[src/rtl/pwm_pkg.sv]
// pwm_pkg: types and defaults shared by the PWM decoder and the PWM generator.
//   CNT_W_DEF   - default width of the measurement counters and outputs
//   pwm_state_t - decoder FSM state encoding
package pwm_pkg;

  localparam int CNT_W_DEF = 16;

  typedef enum logic [1:0] {
    ST_IDLE = 2'd0,
    ST_SYNC = 2'd1,
    ST_HIGH = 2'd2,
    ST_LOW  = 2'd3
  } pwm_state_t;

endpackage

[src/rtl/pwm_decoder_if.sv]
// pwm_decoder_if: measurement result bus of the PWM decoder.
//   high_time    - clk cycles high in the last complete period
//   period       - clk cycles between the last two rising edges
//   meas_valid   - one-cycle pulse, high_time/period updated
//   meas_ovf     - qualifies meas_valid, a counter saturated in that period
//   timeout      - one-cycle pulse, no input edge for TIMEOUT_CYC cycles
//   static_level - input level captured at the last timeout
// Modports: master (decoder side), slave (consumer side).
interface pwm_decoder_if #(
  parameter int CNT_W = pwm_pkg::CNT_W_DEF
) ();

  logic [CNT_W-1:0] high_time;
  logic [CNT_W-1:0] period;
  logic             meas_valid;
  logic             meas_ovf;
  logic             timeout;
  logic             static_level;

  modport master (
    output high_time, period, meas_valid, meas_ovf, timeout, static_level
  );

  modport slave (
    input high_time, period, meas_valid, meas_ovf, timeout, static_level
  );

endinterface

[src/rtl/pwm_in_sync.sv]
// pwm_in_sync: 2-flop synchronizer plus edge detector for the PWM input.
//   clk, reset - system clock, async active-high reset
//   pwm_in     - asynchronous PWM waveform
//   level      - synchronized level
//   rise, fall - single-cycle edge detects (sync sample vs. delayed copy)
module pwm_in_sync (
  input  logic clk,
  input  logic reset,
  input  logic pwm_in,
  output logic level,
  output logic rise,
  output logic fall
);

  logic [2:0] sh;
  logic [2:0] primed;

  always_ff @(posedge clk or posedge reset) begin
    if (reset) begin
      sh     <= '0;
      primed <= '0;
    end else begin
      sh     <= {sh[1:0], pwm_in};
      primed <= {primed[1:0], 1'b1};
    end
  end

  // Edges are only trusted once every stage holds a real sample; otherwise an
  // input that is already high at reset release would look like a rising edge.
  assign level = sh[1];
  assign rise  = primed[2] &  sh[1] & ~sh[2];
  assign fall  = primed[2] & ~sh[1] &  sh[2];

endmodule

[src/rtl/pwm_decoder.sv]
// pwm_decoder: measures high time and period of an asynchronous PWM input.
//   clk, reset - system clock, async active-high reset
//   en         - decoder enable (synchronous)
//   pwm_in     - asynchronous PWM waveform
//   meas       - result bus (pwm_decoder_if.master)
// Optional: define PWM_DECODER_TIMEOUT_EN to add the idle-timeout detector;
// without it timeout and static_level stay 0.
//
// state | meaning
// IDLE  | disabled, counters cleared
// SYNC  | waiting for the first rising edge (partial period discarded)
// HIGH  | input high, counting high time
// LOW   | input low, next rising edge completes a measurement
module pwm_decoder import pwm_pkg::*; #(
  parameter int CNT_W       = CNT_W_DEF,
  parameter int TIMEOUT_CYC = 4096
) (
  input  logic clk,
  input  logic reset,
  input  logic en,
  input  logic pwm_in,
  pwm_decoder_if.master meas
);

  localparam logic [CNT_W-1:0] CNT_MAX = '1;
  localparam logic [CNT_W-1:0] CNT_ONE = CNT_W'(1);

  pwm_state_t       state;
  logic [CNT_W-1:0] period_cnt, high_cnt;
  logic             sat_flag;
  logic [CNT_W-1:0] high_time_q, period_q;
  logic             meas_valid_q, meas_ovf_q, timeout_q, static_level_q;
  logic             level, rise, fall;

  pwm_in_sync u_sync (
    .clk    (clk),
    .reset  (reset),
    .pwm_in (pwm_in),
    .level  (level),
    .rise   (rise),
    .fall   (fall)
  );

`ifdef PWM_DECODER_TIMEOUT_EN
  localparam int                IDLE_W    = $clog2(TIMEOUT_CYC + 1);
  localparam logic [IDLE_W-1:0] IDLE_LAST = IDLE_W'(TIMEOUT_CYC - 1);
  logic [IDLE_W-1:0] idle_cnt;
  logic              timeout_hit;
  assign timeout_hit = !rise && !fall && (idle_cnt == IDLE_LAST);
`else
  logic unused_ok;
  assign unused_ok = ^{level, TIMEOUT_CYC[0]};
`endif

  always_ff @(posedge clk or posedge reset) begin
    if (reset) begin
      state          <= ST_IDLE;
      period_cnt     <= '0;
      high_cnt       <= '0;
      sat_flag       <= 1'b0;
      high_time_q    <= '0;
      period_q       <= '0;
      meas_valid_q   <= 1'b0;
      meas_ovf_q     <= 1'b0;
      timeout_q      <= 1'b0;
      static_level_q <= 1'b0;
`ifdef PWM_DECODER_TIMEOUT_EN
      idle_cnt       <= '0;
`endif
    end else begin
      meas_valid_q <= 1'b0;
      meas_ovf_q   <= 1'b0;
      timeout_q    <= 1'b0;
      // en low dominates: any edge seen in this cycle is dropped.
      if (!en || state == ST_IDLE) begin
        state      <= en ? ST_SYNC : ST_IDLE;
        period_cnt <= '0;
        high_cnt   <= '0;
        sat_flag   <= 1'b0;
`ifdef PWM_DECODER_TIMEOUT_EN
        idle_cnt   <= '0;
      end else if (timeout_hit) begin
        state          <= ST_SYNC;
        period_cnt     <= '0;
        high_cnt       <= '0;
        sat_flag       <= 1'b0;
        idle_cnt       <= '0;
        timeout_q      <= 1'b1;
        static_level_q <= level;
`endif
      end else begin
`ifdef PWM_DECODER_TIMEOUT_EN
        idle_cnt <= (rise || fall) ? '0 : idle_cnt + IDLE_W'(1);
`endif
        if (rise) begin
          period_cnt <= CNT_ONE;
          high_cnt   <= CNT_ONE;
          sat_flag   <= 1'b0;
        end else begin
          if (period_cnt != CNT_MAX) period_cnt <= period_cnt + CNT_ONE;
          // The fall-detect cycle is already the first low cycle.
          if (state == ST_HIGH && !fall && high_cnt != CNT_MAX)
            high_cnt <= high_cnt + CNT_ONE;
          if (period_cnt == CNT_MAX || high_cnt == CNT_MAX) sat_flag <= 1'b1;
        end
        case (state)
          ST_SYNC: if (rise) state <= ST_HIGH;
          ST_HIGH: if (fall) state <= ST_LOW;
          ST_LOW: begin
            if (rise) begin
              state        <= ST_HIGH;
              high_time_q  <= high_cnt;
              period_q     <= period_cnt;
              meas_valid_q <= 1'b1;
              meas_ovf_q   <= sat_flag || (period_cnt == CNT_MAX) || (high_cnt == CNT_MAX);
            end
          end
          default: state <= ST_IDLE;
        endcase
      end
    end
  end

  assign meas.high_time    = high_time_q;
  assign meas.period       = period_q;
  assign meas.meas_valid   = meas_valid_q;
  assign meas.meas_ovf     = meas_ovf_q;
  assign meas.timeout      = timeout_q;
  assign meas.static_level = static_level_q;

endmodule

[src/flat_wrapper.sv]
// flat-port wrapper written by rule: the top's interface ports become plain ports
module pwm_decoder_flat import pwm_pkg::*;
#(
  parameter int CNT_W       = CNT_W_DEF,
  parameter int TIMEOUT_CYC = 4096
)
  (clk, reset, en, pwm_in, meas_high_time, meas_period, meas_meas_valid, meas_meas_ovf, meas_timeout, meas_static_level);
  pwm_decoder_if #(.CNT_W(CNT_W)) meas_i ();
  input  logic clk;
  input  logic reset;
  input  logic en;
  input  logic pwm_in;
  output wire logic [$bits(meas_i.high_time)-1:0] meas_high_time;
  output wire logic [$bits(meas_i.period)-1:0] meas_period;
  output wire logic [$bits(meas_i.meas_valid)-1:0] meas_meas_valid;
  output wire logic [$bits(meas_i.meas_ovf)-1:0] meas_meas_ovf;
  output wire logic [$bits(meas_i.timeout)-1:0] meas_timeout;
  output wire logic [$bits(meas_i.static_level)-1:0] meas_static_level;
  assign meas_high_time = meas_i.high_time;
  assign meas_period = meas_i.period;
  assign meas_meas_valid = meas_i.meas_valid;
  assign meas_meas_ovf = meas_i.meas_ovf;
  assign meas_timeout = meas_i.timeout;
  assign meas_static_level = meas_i.static_level;
  pwm_decoder #(.CNT_W(CNT_W), .TIMEOUT_CYC(TIMEOUT_CYC)) u_core (.clk(clk), .reset(reset), .en(en), .pwm_in(pwm_in), .meas(meas_i));
endmodule
[config.mk]
export PLATFORM = ihp-sg13g2
export DESIGN_NAME = pwm_decoder_flat
export DESIGN_NICKNAME = d
export VERILOG_FILES = /design/src/rtl/pwm_pkg.sv /design/src/rtl/pwm_decoder_if.sv /design/src/rtl/pwm_in_sync.sv /design/src/rtl/pwm_decoder.sv /design/src/flat_wrapper.sv
export SDC_FILE = /design/constraint.sdc
export NUM_CORES = 1
export LEC_CHECK = 0
export BUFFER_PORTS_ARGS = -buffer_cell sg13g2_buf_2
export CORE_ASPECT_RATIO = 1.2
export CORE_MARGIN = 25
export CORE_UTILIZATION = 45
export CTS_BUF_LIST = sg13g2_buf_2
export CTS_CLUSTER_DIAMETER = 30
export CTS_CLUSTER_SIZE = 5
export DETAILED_ROUTE_END_ITERATION = 7
export GPL_ROUTABILITY_DRIVEN = 0
export PLACE_DENSITY = 0.69
export SYNTH_ARGS = -nofsm -noshare
export SYNTH_HDL_FRONTEND = slang
export SYNTH_SLANG_ARGS = --single-unit
[constraint.sdc]
create_clock -name clk -period 1.65 [get_ports clk]
set_input_delay 0.2475 -clock clk [delete_from_list [all_inputs] [get_ports clk]]
set_output_delay 0.2475 -clock clk [all_outputs]
set_load 0.02 [all_outputs]
== After elaboration in Yosys (flattened, before gate mapping) ==
Cells that the tools add are included.

* Flip-flop bits (word level): 75
* Latch bits: 0
* Bits in writable memories: 0
* Memory bits (read-only): 0
* Bits of input ports: 4
* Output and inout port bits: 36
* Logic and storage cells: 63
* Memories: 0

* Add/sub/neg operators: 2
* Multiply operators: 0
* Div/mod/pow operators: 0
* Magnitude comparators: 0
* Equal/unequal tests: 9
* Shifts and indexed selects: 0
* Mux-type cells: 20
* Bitwise logic cells: 7
* Reductions and logical operators: 15

{| class="wikitable"
|+ Operators by type and width
! operator !! number
|-
| $mux 16 || 6
|-
| $add 16x1->16 const B || 2
|-
| $eq 16x16->1 const B || 2
|-
| $ne 16x16->1 const B || 2
|-
| $mux 1 || 10
|-
| $reduce_bool 3->1 || 3
|-
| $mux 2 || 3
|-
| $ne 3x1->1 const B || 2
|-
| $and 1x1->1 || 4
|-
| $eq 2x2->1 const B || 2
|-
| $logic_or 1x1->1 || 4
|-
| $pmux 2 s2 || 1
|-
| $not 1->1 || 3
|-
| $reduce_and 3->1 || 1
|-
| $eq 2x1->1 const B || 1
|-
| $logic_and 1x1->1 || 2
|-
| $logic_not 1->1 || 2
|-
| $logic_not 2->1 || 1
|-
| $reduce_and 2->1 || 1
|-
| $reduce_or 2->1 || 1
|}

== Longest topological paths before layout ==
Gate-level depths: netlist of the first run.

* Word-level depth: 9
* Mapped depth: 6
* Gate-level depth less buffers: 5

== Cells and area by module ==
A second synthesis of the first run with hierarchy kept.

* Cell total of the unflattened synthesis: 312
* Area total of the unflattened synthesis: 6149.0 um2

{| class="wikitable"
|+ By module, submodules not included
! module !! times used !! cells an instance !! area an instance (um2) !! sequential area each (um2)
|-
| pwm_decoder || 1 || 300 || 5797.0 || 3380.2
|-
| pwm_in_sync || 1 || 12 || 352.0 || 293.9
|}

== Worst setup path after synthesis of the first run ==
No wires, ideal clock.

* Path type: flip-flop to flip-flop
* Start: reg u_core.period_cnt[1]
* End: reg u_core.period_cnt[1]
* Library setup time: 0.127 ns
* Arrival: 1.104 ns
* Required time: 1.523 ns
* Setup slack: 0.419 ns
* Stages on the path, launching flop included: 7
* Buffers on the path: 1
* Period minus slack after synthesis: 1.231 ns
* Path through: dfrbpq_1 -> nand4_1 -> nor4_2 -> nand4_1 -> or2_1 -> buf_8 -> a21oi_2

* Cells in the longest elaborated chain, start to end: 4
* Elaborated cells between the ends (all ways): 6
* Classes of those cells: 1 x add/sub; 1 x eq/ne; 3 x mux; 1 x reduce/logical

{| class="wikitable"
|+ Ends and longest elaborated chain
! what !! RTL line !! text
|-
| start, declared || pwm_decoder.sv:29 || <nowiki>logic [CNT_W-1:0] period_cnt, high_cnt;</nowiki>
|-
| start signal, assigned || pwm_decoder.sv:100 || <nowiki>if (period_cnt != CNT_MAX) period_cnt <= period_cnt + CNT_ONE;</nowiki>
|-
| $add 16x1->16 || pwm_decoder.sv:100 ||
|-
| $mux 16 || pwm_decoder.sv:100 ||
|-
| $mux 16 || pwm_decoder.sv:95 || <nowiki>if (rise) begin</nowiki>
|-
| $mux 16 || pwm_decoder.sv:75 || <nowiki>if (!en || state == ST_IDLE) begin</nowiki>
|}

Parallel ways exist; a longest one is shown, timed or not. The select of a mux whose other input is x is not followed.
A chain may end at the register's enable or synchronous reset.

== Worst setup path after layout of the first run ==
* Start: reg u_core.period_cnt[1]
* End: reg u_core.sat_flag

* Cells in the longest elaborated chain, start to end: 3

{| class="wikitable"
|+ Ends and longest elaborated chain
! what !! RTL line !! text
|-
| $eq 16x16->1 || pwm_decoder.sv:104 || <nowiki>if (period_cnt == CNT_MAX || high_cnt == CNT_MAX) sat_flag <= 1'b1;</nowiki>
|-
| $logic_or 1x1->1 || pwm_decoder.sv:104 ||
|-
| $reduce_bool 3->1 (no line) || -- ||
|-
| end signal, assigned || pwm_decoder.sv:79 || <nowiki>sat_flag <= 1'b0;</nowiki>
|-
| end signal, assigned || pwm_decoder.sv:98 || <nowiki>sat_flag <= 1'b0;</nowiki>
|-
| end signal, assigned || pwm_decoder.sv:104 ||
|-
| end, declared || pwm_decoder.sv:30 || <nowiki>logic sat_flag;</nowiki>
|}

No other way between the ends.

==> impl_metrics.tcl, run 1 <==
set metrics [dict create \
    cap_viol_max_count 0 \
    synthTopCellsByCount "dfrbpq_1, mux2_1, nor2_1" \
    holdCritPathClass "in -> reg" \
    antennaDiodeCount 0 \
    status "finished with violations" \
    die_y_um 175 \
    p_sw_frac 0.139 \
    clkPwrFrac 0.190 \
    hold_start "en" \
    synth_seq_area_share 0.623 \
    rsz0062_at_grt "false" \
    taps 0 \
    clockBufferDepth 2 \
    p_total_mw 3.11 \
    finalCritPeriodShare 0.873 \
    syn_area_um2 5900 \
    drive_gt1_frac 0.215 \
    fin_crit_ns 1.44 \
    tightestPinTransition_ns 0.358 \
    vias_per_cell 6.08 \
    synth-xor-area-share 0.0443 \
    core_area_um2 12500 \
    start_util 0.471 \
    violations "fanout limit" \
    final_cells 344 \
    pin_count 40 \
    ys.warnings.count 1 \
    pwr-share-seq 0.790 \
    numPortBuffers 37 \
    grt_max_degree 17 \
    yosysTopAreaCellShare 0.623 \
    synthesis.instances 270 \
    synth.area.top_cells "dfrbpq_1, mux2_1, xnor2_1" \
    place_ws_ns 0.231 \
    route.detailed.drc 0 \
    p_leak_nw 402 \
    grt_overflow_total 0 \
    seqCellArea_um2 3670 \
    cts_buffers 17 \
    internal_power_mw 2.68 \
    cts_sinks 75 \
    hpwl_um 6780 \
    die_w_um 155 \
    grt_pass1_vias 2255 \
    synth_comb_area_leader "simple AND/OR/NAND/NOR gates" \
    drt_iter0_markers 87 \
    critPathKind "reg -> reg" \
    clkLatencyLatePin_ns 0.33 \
    post-synth-top-area-cell "dfrbpq_1" \
    multi_input_area_um2 2030 \
    syn2layout_area_growth_pct 10.9 \
    crit_required_ns 1.85 \
    syn_avg_cell_area_um2 21.9 \
    worst_setup_path_end_kind "register" \
    finalWirelength_um 8990 \
    ys_seq_elements 75 \
    drt_pass1_iterations 4 \
    root_buffer "buf_2" \
    synth-main-ff-cell "dfrbpq_1" \
    synth_compound_area_frac 0.0523 \
    n_fill_cell 699 \
    crit_arrival_ns 1.64 \
    rows 32 \
    comb_power_share 0.020 \
    slew_viol_final 0 \
    setup_viol 0 \
    yosysMostFrequentCell "dfrbpq_1" \
    ant_nets 0 \
    hold_viol 0 \
    htree_levels 4 \
    grt_first_pass_wirelength_um 14400 \
    synth_cell_type_count 30 \
    relSlewSlack 0.857 \
    powerDensity_nw_per_um2 474 \
    antenna_found_initial 0 \
    clock.fmax_mhz 694 \
    die-area_um2 27100 \
    wl_per_cell_um 26.1 \
    clkTransAtPathRegs_ns 0.06 \
    cts_tree "built" \
    r2r-start "u_core.period_cnt[1]" \
    cp-start-kind "register" \
    yosys.area_share.simple 0.143 \
    clock_skew_ns 0.0107 \
    worstPathMaxFanout 8 \
    fin_tns_setup_ns 0 \
    fin_nets 345 \
    dpl.cell_count 321 \
    irDropWorstVdd_v 0.00385 \
    p_switching_mw 0.430 \
    drv_fanout 1 \
    grt.total_usage 0.0478 \
    vias 2093 \
    startpoint "u_core.period_cnt[1]" \
    worst_slack_ns 0.210 \
    synth_mux_area_frac 0.105 \
]
-- cell type report --
cell class                      instances  share of cell area
Clock buffer                           17              0.0236
Clock inverter                          5             0.00416
Inverter                               12              0.0103
Multi-Input combinational cell        168               0.310
Sequential cell                        75               0.561
Tie cell                                3             0.00333
Timing Repair Buffer                   64              0.0876
-- flip-flops by register name, indices dropped and copies added, names as in the netlist --
name	cells
u_core.sat_flag	1
u_core.period_cnt	16
u_core.high_cnt	16
u_core.meas.meas_ovf	1
u_core.meas.high_time	16
u_core.meas.period	16
u_core.meas.meas_valid	1
u_core.u_sync.sh	3
u_core.u_sync.primed	3
u_core.state	2
-- layout by cell type (no fill, tap or decap), drive strengths merged --
cell and instances:
dlygate4sd3 1, nor2b 3, and3 3, o21ai 7
or2 3, tiehi 1, tielo 2, nor3 11
nand3 12, xnor2 11, and4 4, nand2b 1
a21o 1, nand4 8, inv 17, or4 1
a221oi 1, buf 80, nor4 6, nand2 12
and2 4, a21oi 18, nand3b 2, mux2 34
xor2 7, nor2 19, dfrbpq 75
-- worst max-delay path, stage by stage, from the launching register on --
cell and delay (ns):
dfrbpq_1 0.25, nand4_1 0.21, buf_1 0.15, nor4_2 0.34, and4_1 0.24, nor3_1 0.06, nor2_1 0.07
-- per-stage QoR --
step	hold slack (ns)	utilization	instance area [µm²]
6_report	0.0862	0.522	6550
5_1_grt	0.0250	0.522	6550
4_1_cts	0.0685	0.522	6550
3_5_place_dp	0.184	0.506	6350
3_3_place_gp	0.185	0.506	6350
2_1_floorplan	0.184	-	5910
-- kinds of logic after synthesis --
family / Yosys count
AO/OA/AOI/OAI: 27
AND/OR/NAND/NOR: 89
flip-flops: 75
buffers and inverters: 25
multiplexers: 34
other: 2
XOR/XNOR: 18
-- metal layers --
layer	part of all wire	track usage	wire, µm
Metal5	0.00044	0	4
Metal4	0.0049	0	44
Metal3	0.44	0.0755	3980
Metal2	0.55	0.121	4970
-- timing repair --
action / in CTS / in global routing
hold endpoints to repair: 1 / 0
gates resized for setup: 0 / 0
hold buffers: 1 / 0
setup buffers: 0 / 0
-- power by group through the flow --
stage / logic (mW) / registers, mW / clock network, mW
after floorplan: 0.0395 / 2.50 / 0
after global placement: 0.0611 / 2.50 / 0
after detailed placement: 0.0621 / 2.50 / 0
after CTS: 0.0640 / 2.45 / 0.607
after global routing: 0.0700 / 2.45 / 0.687
final: 0.0628 / 2.45 / 0.589
-- path summary, 6_finish.rpt --
kind | slack [ns] | endpoint | cells after the start
hold / removal | 0.09 | u_core.state[0] | 3
setup reg to reg | 0.21 | u_core.sat_flag | 6
max in group asynchronous | 0.99 | u_core.high_cnt[4] | 4
setup / recovery | 0.21 | u_core.sat_flag | 6
min in group asynchronous | 0.19 | u_core.high_cnt[9] | 2
hold reg to reg | 0.20 | u_core.u_sync.sh[1] | 0
Power figures use the tool's default switching activity.
==> run 2: changes to the inputs <==
--- a/config.mk
+++ b/config.mk
@@ -15,6 +15,7 @@
 export DETAILED_ROUTE_END_ITERATION = 7
 export GPL_ROUTABILITY_DRIVEN = 0
 export PLACE_DENSITY = 0.69
+export SETUP_SLACK_MARGIN = 0.4
 export SYNTH_ARGS = -nofsm -noshare
 export SYNTH_HDL_FRONTEND = slang
 export SYNTH_SLANG_ARGS = --single-unit
==> constraint.sdc (replaced) <==
create_clock -name clk -period 1.2 [get_ports clk]
set_input_delay 0.18 -clock clk [delete_from_list [all_inputs] [get_ports clk]]
set_output_delay 0.18 -clock clk [all_outputs]
set_load 0.02 [all_outputs]
==> impl_metrics.tcl, run 2 (synthesis gave the netlist of run 1 again) <==
set metrics [dict create \
    numPortBuffers 37 \
    place_ws_ns 0.0310 \
    p_sw_frac 0.144 \
    crit_required_ns 1.41 \
    die_w_um 155 \
    hold_viol 0 \
    drive_gt1_frac 0.428 \
    r2r-start "u_core.high_cnt[1]" \
    tightestPinTransition_ns 0.232 \
    irDropWorstVdd_v 0.00690 \
    critPathKind "reg -> reg" \
    finalCritPeriodShare 0.928 \
    wl_per_cell_um 24.1 \
    status "finished with violations" \
    internal_power_mw 3.86 \
    pwr-share-seq 0.750 \
    antenna_found_initial 0 \
    cts_buffers 17 \
    final_util 0.664 \
    finalWirelength_um 10800 \
    relSlewSlack 0.907 \
    r2r_slack_ns 0.09 \
    drt_iter0_markers 138 \
    comb_power_share 0.026 \
    start_util 0.471 \
    slew_viol_final 0 \
    rr_endpoint "u_core.high_cnt[11]" \
    antennaDiodeCount 0 \
    route.detailed.drc 0 \
    grt_overflow_total 0 \
    drv_fanout 1 \
    worstPathMaxFanout 5 \
    clock.fmax_mhz 898 \
    clkTransAtPathRegs_ns 0.07 \
    worst_setup_path_end_kind "register" \
    clockBufferDepth 2 \
    cp-start-kind "register" \
    fin_tns_setup_ns 0 \
    cap_viol_max_count 0 \
    fin_crit_ns 1.11 \
    grt_first_pass_wirelength_um 16600 \
    rsz0062_at_grt "true" \
    crit_arrival_ns 1.32 \
    syn2layout_area_growth_pct 41.2 \
    cts_sinks 75 \
    clock_skew_ns 0.0142 \
    cts_tree "built" \
    final_common_cell "buf_1" \
    vias_per_cell 5.58 \
    powerDensity_nw_per_um2 541 \
    ant_nets 0 \
    root_buffer "buf_2" \
    die_y_um 175 \
    worst_slack_ns 0.0859 \
    core_area_um2 12500 \
    die-area_um2 27100 \
    grt_pass1_vias 2548 \
    grt.total_usage 0.0544 \
    pin_count 40 \
    setup_viol 0 \
    holdCritPathClass "in -> async" \
    clkPwrFrac 0.225 \
    fin_nets 437 \
    vias 2489 \
    violations "fanout limit" \
    drt_pass1_iterations 4 \
    final_cell_mix "buf_1, buf_2, dfrbpq_2" \
    taps 0 \
    r2r_cells 6 \
    htree_levels 4 \
    hpwl_um 6970 \
    rows 32 \
    grt_max_degree 17 \
    clkLatencyLatePin_ns 0.33 \
    p_switching_mw 0.647 \
    p_leak_nw 335 \
]
==> run 2: critical path, stage by stage, from the launching register on <==
cell,delay [ns]
dfrbpq_2,0.21
and2_1,0.09
nand4_1,0.16
buf_2,0.15
nor3_2,0.16
nand2_2,0.08
mux2_1,0.14
==> run 2: layout make-up <==
type	instances	area (µm²)
multi-input combinational	168	2160
clock inverter	5	27.2
inverter	12	70.8
fill	585	4210
timing repair buffer	156	2040
tie	3	21.8
sequential	75	3770
clock buffer	27	245
==> run 2: per-layer routing <==
metal	vias up	routed length [µm]	track usage
Metal1	1331	-	-
Metal2	1115	6310	0.145
Metal3	43	4270	0.0799
Metal4	0	189	0
Metal5	-	0	0
==> run 2: power by group through the flow <==
stage / logic [mW] / registers [mW] / clock network (mW)
CTS: 0.107 / 3.37 / 1.04
global placement: 0.0946 / 3.43 / 0
floorplan: 0.0563 / 3.43 / 0
detailed placement: 0.0962 / 3.44 / 0
global route: 0.126 / 3.37 / 1.15
finish: 0.115 / 3.38 / 1.01
==> run 2: worst max-delay path by stage <==
stage,startpoint,to,slack (ns),cells after the start
after floorplan,u_core.period_cnt[0],u_core.period_cnt[2],0.06,6
after global placement,u_core.state[1],u_core.high_cnt[11],0.06,6
after detailed placement,u_core.state[1],u_core.high_cnt[11],0.03,6
after CTS,u_core.period_cnt[3],u_core.period_cnt[11],0.09,7
after global routing,u_core.period_cnt[0],u_core.meas.meas_ovf,0.02,6
final,u_core.high_cnt[1],u_core.high_cnt[11],0.09,6
==> run 2: metrics by stage <==
| step | area (µm²) | std cells | hold WS, ns | total power, mW |
|---|---|---|---|---|
| 6_report | 8330 | 446 | 0.0721 | 4.51 |
| 5_1_grt | 8330 | 446 | 0.0195 | 4.65 |
| 4_1_cts | 8020 | 425 | 0.0110 | 4.52 |
| 3_5_place_dp | 6640 | 343 | 0.188 | 3.53 |
| 3_3_place_gp | 6640 | 343 | 0.185 | 3.53 |
| 2_1_floorplan | 6140 | 271 | 0.184 | 3.49 |
==> run 2: what timing repair did <==
action	4_1_cts	5_1_grt
pin swaps	31	18
gates resized for setup	98	26
endpoints found under the hold margin	1	2
endpoints found under the setup margin	101	102
setup buffers	49	20
hold buffers	1	1
==> run 3: changes to the inputs <==
==> constraint.sdc (replaced) <==
create_clock -name clk -period 1.2 [get_ports clk]
set_input_delay 0.12 -clock clk [delete_from_list [all_inputs] [get_ports clk]]
set_output_delay 0.12 -clock clk [all_outputs]
set_load 0.02 [all_outputs]
==> impl_metrics.tcl, run 3 (synthesis gave the netlist of run 1 again) <==
set metrics [dict create \
    crit_arrival_ns 1.39 \
    holdCritPathClass "in -> reg" \
    grt.total_usage 0.0532 \
    rows 32 \
    pwr-share-seq 0.747 \
    antennaDiodeCount 0 \
    internal_power_mw 3.86 \
    clkPwrFrac 0.227 \
    hold_viol 0 \
    route.detailed.drc 0 \
    rr_endpoint "u_core.period_cnt[11]" \
    root_buffer "buf_2" \
    crit_required_ns 1.41 \
    slowest_delay_ns 0.20 \
    fin_crit_ns 1.18 \
    clock_skew_ns 0.0163 \
    antenna_found_initial 0 \
    grt_pass1_vias 2463 \
    final_cell_mix "buf_1, dfrbpq_2, buf_2" \
    clkTransAtPathRegs_ns 0.07 \
    cts_sinks 75 \
    critical-path-slowest-cell "dfrbpq_2" \
    path_cells "nand4_1 > buf_2 > nor4_2 > buf_1 > buf_1 > nand2_1 > xor2_1 > a21oi_1" \
    setup_viol 0 \
    r2r_cells 8 \
    clock.fmax_mhz 849 \
    pin_count 40 \
    worst_setup_path_end_kind "register" \
    slew_viol_final 0 \
    p_sw_frac 0.146 \
    wl_metal2_um 6590 \
    vias_per_cell 5.51 \
    r2r_slack_ns 0.02 \
    violations "fanout limit" \
    worst_hold_path.endpoint "u_core.period_cnt[0]" \
    taps 0 \
    r2r-start "u_core.period_cnt[3]" \
    drt_pass1_iterations 4 \
    cts_buffers 17 \
    place_ws_ns 0.0448 \
    worst_slack_ns 0.0224 \
    vias 2491 \
    p_leak_nw 335 \
    hold_ws_ns 0.0532 \
    ant_nets 0 \
    cts_tree "built" \
    status "finished with violations" \
    dpl.cell_count 340 \
    numPortBuffers 37 \
    syn2layout_area_growth_pct 42.1 \
    relSlewSlack 0.911 \
    drv_fanout 1 \
    grt_overflow_total 0 \
    die_y_um 175 \
    clkLatencyLatePin_ns 0.34 \
    fin_nets 443 \
    comb_power_share 0.026 \
    core_area_um2 12500 \
    n_fill_cell 562 \
    final_cells 452 \
    cap_viol_max_count 0 \
    p_switching_mw 0.660 \
    die-area_um2 27100 \
    clockBufferDepth 2 \
    wl_per_cell_um 24.4 \
    dr_wl_metal4_um 173 \
    drive_gt1_frac 0.407 \
    drt_iter0_markers 116 \
    final_util 0.669 \
    irDropWorstVdd_v 0.00702 \
    worstPathMaxFanout 4 \
    tightestPinTransition_ns 0.223 \
    die_w_um 155 \
    finalWirelength_um 11000 \
    grt_first_pass_wirelength_um 16000 \
    start_util 0.471 \
    htree_levels 4 \
    hpwl_um 6900 \
    dr_wl_metal3_um 4250 \
    final_common_cell "buf_1" \
    powerDensity_nw_per_um2 539 \
    cp-start-kind "register" \
    finalCritPeriodShare 0.981 \
    grt_max_degree 17 \
    min_path_cells 4 \
    rsz0062_at_grt "true" \
    hold_start "en" \
    critPathKind "reg -> reg" \
    crit_top_cell "buf_1" \
]
run 3: cell count changes in the layout (fill, tap and decap cells not counted), moves of 2 or more:
cell,delta
buf_8,-2
dfrbpq_2,+2
buf_2,-8
buf_1,+12
dfrbpq_1,-2
nand2_2,-2
nand2_1,+2
buf_4,+2
run 3: layout make-up:
class	instances	area [µm²]	area share
Inverter	12	70.8	0.00843
Sequential cell	75	3770	0.449
Multi-Input combinational cell	168	2160	0.258
Timing Repair Buffer	162	2090	0.250
Clock buffer	27	245	0.0292
Clock inverter	5	27.2	0.00324
Tie cell	3	21.8	0.00260
run 3: critical path: cells and delay by family (launching register included):
| kind | cells | cell delay (ns) |
|---|---|---|
| DFF | 1 | 0.20 |
| buffers and inverters | 3 | 0.34 |
| AOI/OAI and AO/OA | 1 | 0.07 |
| and+or+nand+nor | 3 | 0.34 |
| xor gates and xnor gates | 1 | 0.11 |
run 3: metal layers:
layer,vias up,part of all wire,track usage
Metal1,1346,-,-
Metal2,1111,0.60,0.142
Metal3,32,0.39,0.0777
Metal4,2,0.016,0.000501
Metal5,-,0.000091,0
run 3: timing repair:
item | 4_1_cts | 5_1_grt
setup endpoints to repair | 70 | 102
setup buffers | 36 | 41
hold endpoints to repair | 4 | 0
pin swaps | 16 | 7
hold buffers | 3 | 0
resized for setup | 43 | 75
run 3: power by group through the flow:
stage	combinational (mW)	clock, mW	sequential (mW)
after floorplan	0.0563	0	3.43
after global placement	0.0984	0	3.43
after detailed placement	0.101	0	3.43
after CTS	0.116	1.04	3.37
after global routing	0.131	1.16	3.37
final	0.119	1.03	3.38
run 3: worst max-delay path by stage:
stage	endpoint	from	depth (start not counted)	slack, ns
2_1_floorplan	u_core.period_cnt[2]	u_core.period_cnt[0]	6	0.06
4_1_cts	u_core.period_cnt[11]	u_core.period_cnt[3]	7	0.09
5_1_grt	u_core.period_cnt[11]	u_core.period_cnt[3]	7	-0.04
6_report	u_core.period_cnt[11]	u_core.period_cnt[3]	8	0.02
3_5_place_dp	u_core.high_cnt[11]	u_core.high_cnt[6]	6	0.04
3_3_place_gp	u_core.high_cnt[11]	u_core.high_cnt[6]	6	0.07
run 3: through the flow:
stage	TNS, ns	instance area, µm²	total power, mW
finish	0	8390	4.52
global route	-0.199	8390	4.66
CTS	0	7520	4.53
detailed placement	0	6650	3.54
global placement	0	6650	3.53
floorplan	0	6140	3.49
